$ cat src/rtl/menu_text_overlay.sv
// menu_text_overlay: 3-cycle pipelined text overlay over a 128x256 px window, driving external char/font ROMs.
// Optional macro TEXT_BG_EN paints non-glyph window pixels in BG_COLOR (opaque text box).
module menu_text_overlay #(
    parameter logic [10:0] X_POS      = 11'd448,
    parameter logic [10:0] Y_POS      = 11'd500,
    parameter logic [11:0] TEXT_COLOR = 12'hFFF,
    parameter logic [11:0] BG_COLOR   = 12'h000
) (
    input  logic        clk,
    input  logic        rst,
    input  logic [10:0] in_hcount,
    input  logic [10:0] in_vcount,
    input  logic        in_hsync,
    input  logic        in_vsync,
    input  logic        in_hblnk,
    input  logic        in_vblnk,
    input  logic [11:0] in_rgb,
    output logic [7:0]  char_xy,
    output logic [3:0]  char_line,
    input  logic [7:0]  char_line_pixels,
    output logic [10:0] out_hcount,
    output logic [10:0] out_vcount,
    output logic        out_hsync,
    output logic        out_vsync,
    output logic        out_hblnk,
    output logic        out_vblnk,
    output logic [11:0] out_rgb
);
`ifdef TEXT_BG_EN
    localparam logic BG_EN = 1'b1;
`else
    localparam logic BG_EN = 1'b0;
`endif
    logic [10:0] rel_x, rel_y;
    logic        in_win;
    logic [41:0] s1, s2;
    logic        win_d2, pix;
    logic [2:0]  bx_d2;
    logic [11:0] rgb_d2, next_rgb;
    // Unsigned wrap makes rel < size equivalent to the two-sided window compare.
    always_comb begin
        rel_x  = in_hcount - X_POS;
        rel_y  = in_vcount - Y_POS;
        in_win = !in_hblnk && !in_vblnk && (rel_x < 11'd128) && (rel_y < 11'd256);
    end
    assign char_xy   = {rel_y[7:4], rel_x[6:3]};
    assign char_line = rel_y[3:0];
    assign win_d2    = s2[41];
    assign bx_d2     = s2[40:38];
    assign rgb_d2    = s2[11:0];
    assign pix       = char_line_pixels[3'd7 - bx_d2];
    assign next_rgb  = (win_d2 && pix) ? TEXT_COLOR : (win_d2 && BG_EN) ? BG_COLOR : rgb_d2;
    always_ff @(posedge clk or negedge rst) begin
        if (!rst) begin
            s1 <= '0;
            s2 <= '0;
            {out_hcount, out_vcount, out_hsync, out_vsync, out_hblnk, out_vblnk, out_rgb} <= '0;
        end else begin
            s1 <= {in_win, rel_x[2:0], in_hcount, in_vcount, in_hsync, in_vsync, in_hblnk, in_vblnk, in_rgb};
            s2 <= s1;
            {out_hcount, out_vcount, out_hsync, out_vsync, out_hblnk, out_vblnk} <= s2[37:12];
            out_rgb <= next_rgb;
        end
    end
endmodule

$ cat config.mk
export PLATFORM = asap7
export DESIGN_NAME = menu_text_overlay
export DESIGN_NICKNAME = d
export VERILOG_FILES = /design/src/rtl/menu_text_overlay.sv
export SDC_FILE = /design/constraint.sdc
export NUM_CORES = 1
export LEC_CHECK = 0
export ABC_CLOCK_PERIOD_IN_PS = 440
export BUFFER_PORTS_ARGS = -buffer_cell BUFx2_ASAP7_75t_R
export CAP_MARGIN = 20
export CORE_ASPECT_RATIO = 0.9
export CORE_MARGIN = 1
export CORE_UTILIZATION = 58
export CORNER = BC
export DETAILED_ROUTE_END_ITERATION = 10
export PLACE_DENSITY = 0.86
export SLEW_MARGIN = 20
export SYNTH_ARGS = -nofsm -noshare
export SYNTH_HDL_FRONTEND = slang
export SYNTH_SLANG_ARGS = --single-unit
$ cat constraint.sdc
# times in ps, capacitances in fF
create_clock -name clk -period 440 [get_ports clk]
set_input_delay 88 -clock clk [delete_from_list [all_inputs] [get_ports clk]]
set_output_delay 88 -clock clk [all_outputs]
set_load 1 [all_outputs]
### Word level (Yosys, flattened, before mapping)

Cells that the tools add are included.

| cells by class | value |
|---|---|
| add/sub/neg operators | 3 |
| $lt $le $gt $ge | 3 |
| multiplexer cells | 3 |
| reduce and logical (&&, ||, !) cells | 6 |

Operator list:

| kind | number |
|---|---|
| $sub A11 B9 Y11 const B | 2 |
| $mux W12 | 1 |
| $lt A11 B8 Y1 const B | 1 |
| $lt A11 B9 Y1 const B | 1 |
| $logic_and A1 B1 Y1 | 4 |
| $lt A3 B4 Y1 const B | 1 |
| $bmux W1 S3 | 1 |
| $sub A3 B3 Y3 const A | 1 |
| $logic_not A1 Y1 | 2 |
| $mux W1 | 1 |

| storage, ports and cells | value |
|---|---|
| register bits | 122 |
| input bits | 48 |
| output and inout port bits | 50 |

### Depth between registers and ports, before layout

Gate-level depths: netlist of run 1.

| depth | value |
|---|---|
| depth in word-level cells | 5 |
| gate-level depth with buffers | 5 |

### Worst setup path after synthesis of run 1

No wires, ideal clock.

| timing | value |
|---|---|
| kind | input-to-output |
| from | input port in_vcount[4] |
| to | output port char_xy[7] |
| arrival | 152.7 ps |
| data required time | 352.0 ps |
| path slack | 199.3 ps |
| cell stages on the path | 3 |
| path through | OA211x2 NAND2x1 XNOR2x2 |

| between the ends | value |
|---|---|
| word-level cells in the longest chain between the ends | 1 |

RTL lines:

| element | RTL line | RTL |
|---|---|---|
| start, declared | 12 | `input logic [10:0] in_vcount,` |
| $sub A11 B9 Y11 | 43 | `rel_y = in_vcount - Y_POS;` |
| end, declared | 18 | `output logic [7:0] char_xy,` |

Every way passes these cells.

### Final worst setup path of run 1

Ends and elaborated chain as after synthesis.

==> results.toml, run 1 <==
[outcome]
status = "finished, final reports clean"

[critical_path]
crit_path_end_kind = "primary output"
crit_type = "in -> out"
required_ps = 352
worstPathArrival_ps = 188
start_kind = "input port"
worst-path-max-fanout = 4

[global_routing]
grt_pass1_wl_um = 1220
grt_start_max_net_pins = 51
grt_usage_pct = 7.25
grt_pass1_vias = 2989
grt_overflow = 0

[final_layout]
layout-area-overhead-vs-synth_pct = 31.2
fin_nets = 560
drive_gt1_share_pct = 29.6
diodes = 0

[sta]
tightest_slew_ps = 163
finalSetupTns_ps = 0
max_slew_margin_pct = 49.0
fin_skew_ps = 3.97
finalHoldViolations = 0
min_period_over_period_pct = 62.6
worst_slack_ps = 164
fmax_ghz = 3.63
setup_violations = 0
drv_slew = 0
period_needed_ps = 276
rsz0062_at_grt = "no"

[detailed_routing]
ant_nets = 0
first_iter_violations = 86
dr.pass1.iters = 3
vias = 2864
finalWirelength_um = 725
drcViolationCount = 0
wl_per_cell_um = 1.23
routed_via_density = 4.86

[floorplanning]
dieArea_um2 = 137
fp-row-count = 33
start_util_pct = 60.3
io_pins = 98
die_y_um = 11.2
die_w_um = 12.2
coreArea_um2 = 90.5

[clock_network]
worstSkewPairLatency_ps = 58
cts_sinks = 116
cts.repair.resized = 0
ctsHoldBuffers = 0
cts_setup_buffers = 0
cts.path.max_buffers = 2
cts_tree = "built"
htree_levels = 4
numCtsBuffers = 17
cts_root_buf = "BUFx2"
cts.clk_slew.worst_paths_ps = 16

[power]
p_leak_nw = 26.0
vdd_drop_max_uv = 3660
powerDensity_nw_per_um2 = 9850

[logic_synthesis]
async_flop_share_pct = 100
synth_top_cell_area_share_pct = 80.6
ys.warnings.count = 1
synthCells = 286
ys_seq_area_share_pct = 80.6
ys_ff_latch = 116
synthTopCellsByArea = "DFFASRHQNx1, INVx1, AO21x2"
avgSynthCellArea_um2 = 0.191
ys_types = 26
yosysMostFrequentCell = "INVx1"
synth.largest_area_cell = "DFFASRHQNx1"
synth_flop_cell = "DFFASRHQNx1"
netlist_top_cells_count = "INVx1, DFFASRHQNx1, AO21x2"
syn_area_um2 = 54.5

[worst_hold_path]
min_path_type = "in -> reg"

[placed_design]
dp_hpwl_um = 574
place.gp.congestion = 0.551
dp_slack_ps = 165
portBuffers = 97

[run]
maxCapViolCount = 0
==> power breakdown <==
part | internal [mW] | switching (mW) | leakage [nW]
logic | 0.0262 | 0.0359 | 9.63
registers | 0.331 | 0.00648 | 13.8
clock network | 0.161 | 0.144 | 2.61
total | 0.518 | 0.186 | 26.0
==> layout by cell type (no fill, tap or decap), types with 2 or more instances in the layout <==
cell type / count
TIEHIx1: 116
AO21x2: 10
INVx1: 121
DFFASRHQNx1: 116
OA211x2: 3
XNOR2x2: 3
NAND2x1: 2
AO21x1: 3
BUFx2: 99
OR2x2: 2
XOR2x2: 2
INVx4: 3
INVx3: 4
OR4x1: 2
AND2x2: 3
BUFx4: 16
BUFx8: 3
BUFx12: 2
==> worst max-delay path, cell delays in order <==
cell,delay [ps]
BUFx2,14
OA211x2,34
NAND2x1,12
XNOR2x2,25
BUFx2,14
==> layout make-up <==
class | instances | area [µm²]
sequential | 116 | 44.0
multi-input combinational | 40 | 4.56
inverter | 122 | 5.35
fill | 398 | 18.9
tap | 66 | 1.92
tie | 116 | 5.07
clock buffer | 23 | 2.77
clock inverter | 7 | 0.554
timing repair buffer | 99 | 7.30
==> per-layer routing <==
layer,up-vias,track usage (%),wire (µm)
M2,1524,9.99,173
M7,-,0,0
M6,0,0,0
M1,1112,-,-
M5,0,4.95,65
M4,68,4.38,76
M3,160,16.4,410
==> cell families (layout without fill, tap and decap cells) <==
family | Yosys count | count (layout) | synth area share, %
AOI/OAI and AO/OA | 21 | 21 | 4.52
other | 1 | 116 | 0.0802
DFF | 116 | 116 | 80.6
xor gates and xnor gates | 5 | 5 | 1.47
buffers and inverters | 129 | 251 | 10.9
and+or+nand+nor | 14 | 14 | 2.38
==> state kept, by name, indices dropped and copies added (netlist names) <==
name / flops
out_hsync: 1
s2: 39
out_vblnk: 1
out_hblnk: 1
out_rgb: 12
out_hcount: 11
out_vcount: 11
out_vsync: 1
s1: 39
==> metrics by stage <==
step           total power [mW]  utilization (%)  hold WS [ps]  instance area, µm²  instances
2_1_floorplan             0.375                -          30.8                59.6        401
3_3_place_gp              0.405             75.4          30.9                68.2        559
3_5_place_dp              0.407             75.4          31.1                68.2        559
4_1_cts                   0.708             79.1          25.8                71.5        589
5_1_grt                   0.724             79.1          22.1                71.5        589
6_report                  0.704             79.1          26.8                71.5        589
==> path summary, 6_finish.rpt <==
check	startpoint	end	slack [ps]	depth (start not counted)
min in group asynchronous	rst	out_hsync	53	1
setup / recovery	in_vcount[4]	char_xy[7]	164	5
hold reg to reg	s2[22]	out_vcount[6]	28	1
hold / removal	in_vsync	s1[14]	27	1
max in group asynchronous	rst	s2[37]	289	2
setup reg to reg	s2[40]	out_rgb[7]	260	4
Power figures use the tool's default switching activity.
==> inputs of run 2 (changes only) <==
ABC_CLOCK_PERIOD_IN_PS = 250   (was 440)
CORE_UTILIZATION = 49   (was 58)
PLACE_DENSITY = 0.77   (was 0.86)
clock period = 250 ps   (was 440 ps; I/O delays follow)
==> run 2 against run 1 <==
  * Wire length increased by 6.2%
  * Global-route usage decreased by 0.76 points
  * Sequential power increased by 77%
  * Clock power increased by 150%
  * Non-clock buffer count increased by 53
  * Die area increased by 15%
  * First-iteration DRC count decreased by 43%
  * Worst setup slack got worse by 130 ps
==> results.toml, run 2 (same netlist as run 1, synthesis figures left out) <==
[detailed_routing]
wl_m2_um = 207
wl_per_cell_um = 1.18
first_iter_violations = 49
m4_length_um = 70
wl_m3_um = 436
routed_via_density = 4.69
finalWirelength_um = 770
ant_nets = 0
dr.pass1.iters = 3
vias = 3048
drcViolationCount = 0

[critical_path]
required_ps = 200
cp_slowest_cell = "OA211x2"
timing.reg2reg.setup_slack_ps = 69
crit_type = "in -> out"
max_stage_delay_ps = 34
crit_family = "buffers and inverters"
cpMostUsedCell = "BUFx2"
worst-path-max-fanout = 4
worstPathArrival_ps = 162
rr_endpoint = "out_rgb[4]"
path_cells = "BUFx2 -> BUFx2 -> OA211x2 -> NAND2x1 -> XNOR2x2 -> BUFx2"
crit_path_end_kind = "primary output"
r2r_cells = 4
reg2reg_from = "s2[40]"
critical_path_buf_inv_count = 3
start_kind = "input port"

[global_routing]
m4_usage_pct = 3.35
grt_pass1_vias = 3192
grt_start_max_net_pins = 49
grt_usage_pct = 6.49
grt.busiest_layer = "M3"
use_m3_pct = 14.4
grt_overflow = 0
grt_pass1_wl_um = 1320
m2_usage_pct = 10.3

[floorplanning]
die_y_um = 12.0
coreArea_um2 = 108
dieArea_um2 = 158
die_w_um = 13.1
fp-row-count = 36
start_util_pct = 50.7
io_pins = 98

[placed_design]
dp_cells = 565
dp_hpwl_um = 560
dpl_cell_area_um2 = 68.4
portBuffers = 97
dp_slack_ps = 51.1
place.gp.congestion = 0.538

[sta]
fin_skew_ps = 3.34
min_period_over_period_pct = 84.9
period_needed_ps = 212
tightest_slew_ps = 92.9
drv_slew = 0
whs_ps = 2.11
rsz0062_at_grt = "no"
finalHoldViolations = 0
max_slew_margin_pct = 71.0
worst_slack_ps = 37.9
setup_violations = 0
fmax_ghz = 4.71
finalSetupTns_ps = 0

[worst_hold_path]
min_to = "s1[36]"
min_path_type = "in -> reg"
whs_path_depth = 2
hp-start = "in_hcount[9]"

[clock_network]
cts.clk_slew.worst_paths_ps = 11
htree_levels = 4
cts.path.max_buffers = 2
cts_root_buf = "BUFx4"
cts.repair.resized = 0
worstSkewPairLatency_ps = 59
cts_tree = "built"
cts_sinks = 116
numCtsBuffers = 17

[final_layout]
drive_gt1_share_pct = 36.3
top_regs = "s1 (39), s2 (39), out_rgb (12)"
final_cell_mix = "BUFx2, INVx1, DFFASRHQNx1, TIEHIx1, BUFx10"
final_common_cell = "BUFx2"
utilization_pct = 71.7
layout-area-overhead-vs-synth_pct = 41.5
final-seq-area_um2 = 44.0
finish.instance_area_um2 = 77.1
diodes = 0
multi_input_area_um2 = 4.56
fin_nets = 613
fin_cells = 650
nFillCells = 506

[power]
p_leak_nw = 30.1
powerDensity_nw_per_um2 = 19200
vdd_drop_max_uv = 9010
p_total_mw = 1.48

[run]
maxCapViolCount = 0

[outcome]
status = "finished, final reports clean"
-- run 2: worst max-delay path by stage --
stage	start	to	slack (ps)	cells after the start
4_1_cts	in_vcount[4]	char_xy[7]	39	6
2_1_floorplan	in_vcount[4]	char_xy[7]	85	3
5_1_grt	in_vcount[4]	char_xy[7]	36	6
3_3_place_gp	in_vcount[4]	char_xy[7]	53	5
6_report	in_vcount[4]	char_xy[7]	38	6
3_5_place_dp	in_vcount[4]	char_xy[7]	51	5
-- run 2: layer usage --
layer,share of wire (%),vias to the layer above
M7,0,-
M6,0,0
M5,7.3,0
M4,9.1,57
M3,57,169
M2,27,1602
M1,-,1220
-- run 2: worst reg2reg max path: cells and delay by family (launching register included) --
| kind | cells | stage delay (ps) |
|---|---|---|
| flip-flops | 1 | 50 |
| AND/OR/NAND/NOR | 1 | 20 |
| AO/OA/AOI/OAI | 3 | 96 |
-- run 2: repair_timing --
action,4_1_cts,5_1_grt
setup buffers,0,0
endpoints found under the hold margin,38,15
hold buffers,38,15
-- run 2: report_power, final --
group,switching (mW),total [mW],internal (mW),leakage [nW]
combinational,0.0676,0.128,0.0601,12.0
sequential,0.0114,0.596,0.585,13.8
clock,0.302,0.758,0.456,4.36
total,0.381,1.48,1.10,30.1
-- run 2: area by class of cell --
cell class	instances	area share (%)
Clock buffer	21	5.08
Clock inverter	11	1.21
Inverter	122	6.94
Multi-Input combinational cell	40	5.92
Sequential cell	116	57.0
Tap cell	72	2.72
Tie cell	116	6.58
Timing Repair Buffer	152	14.6
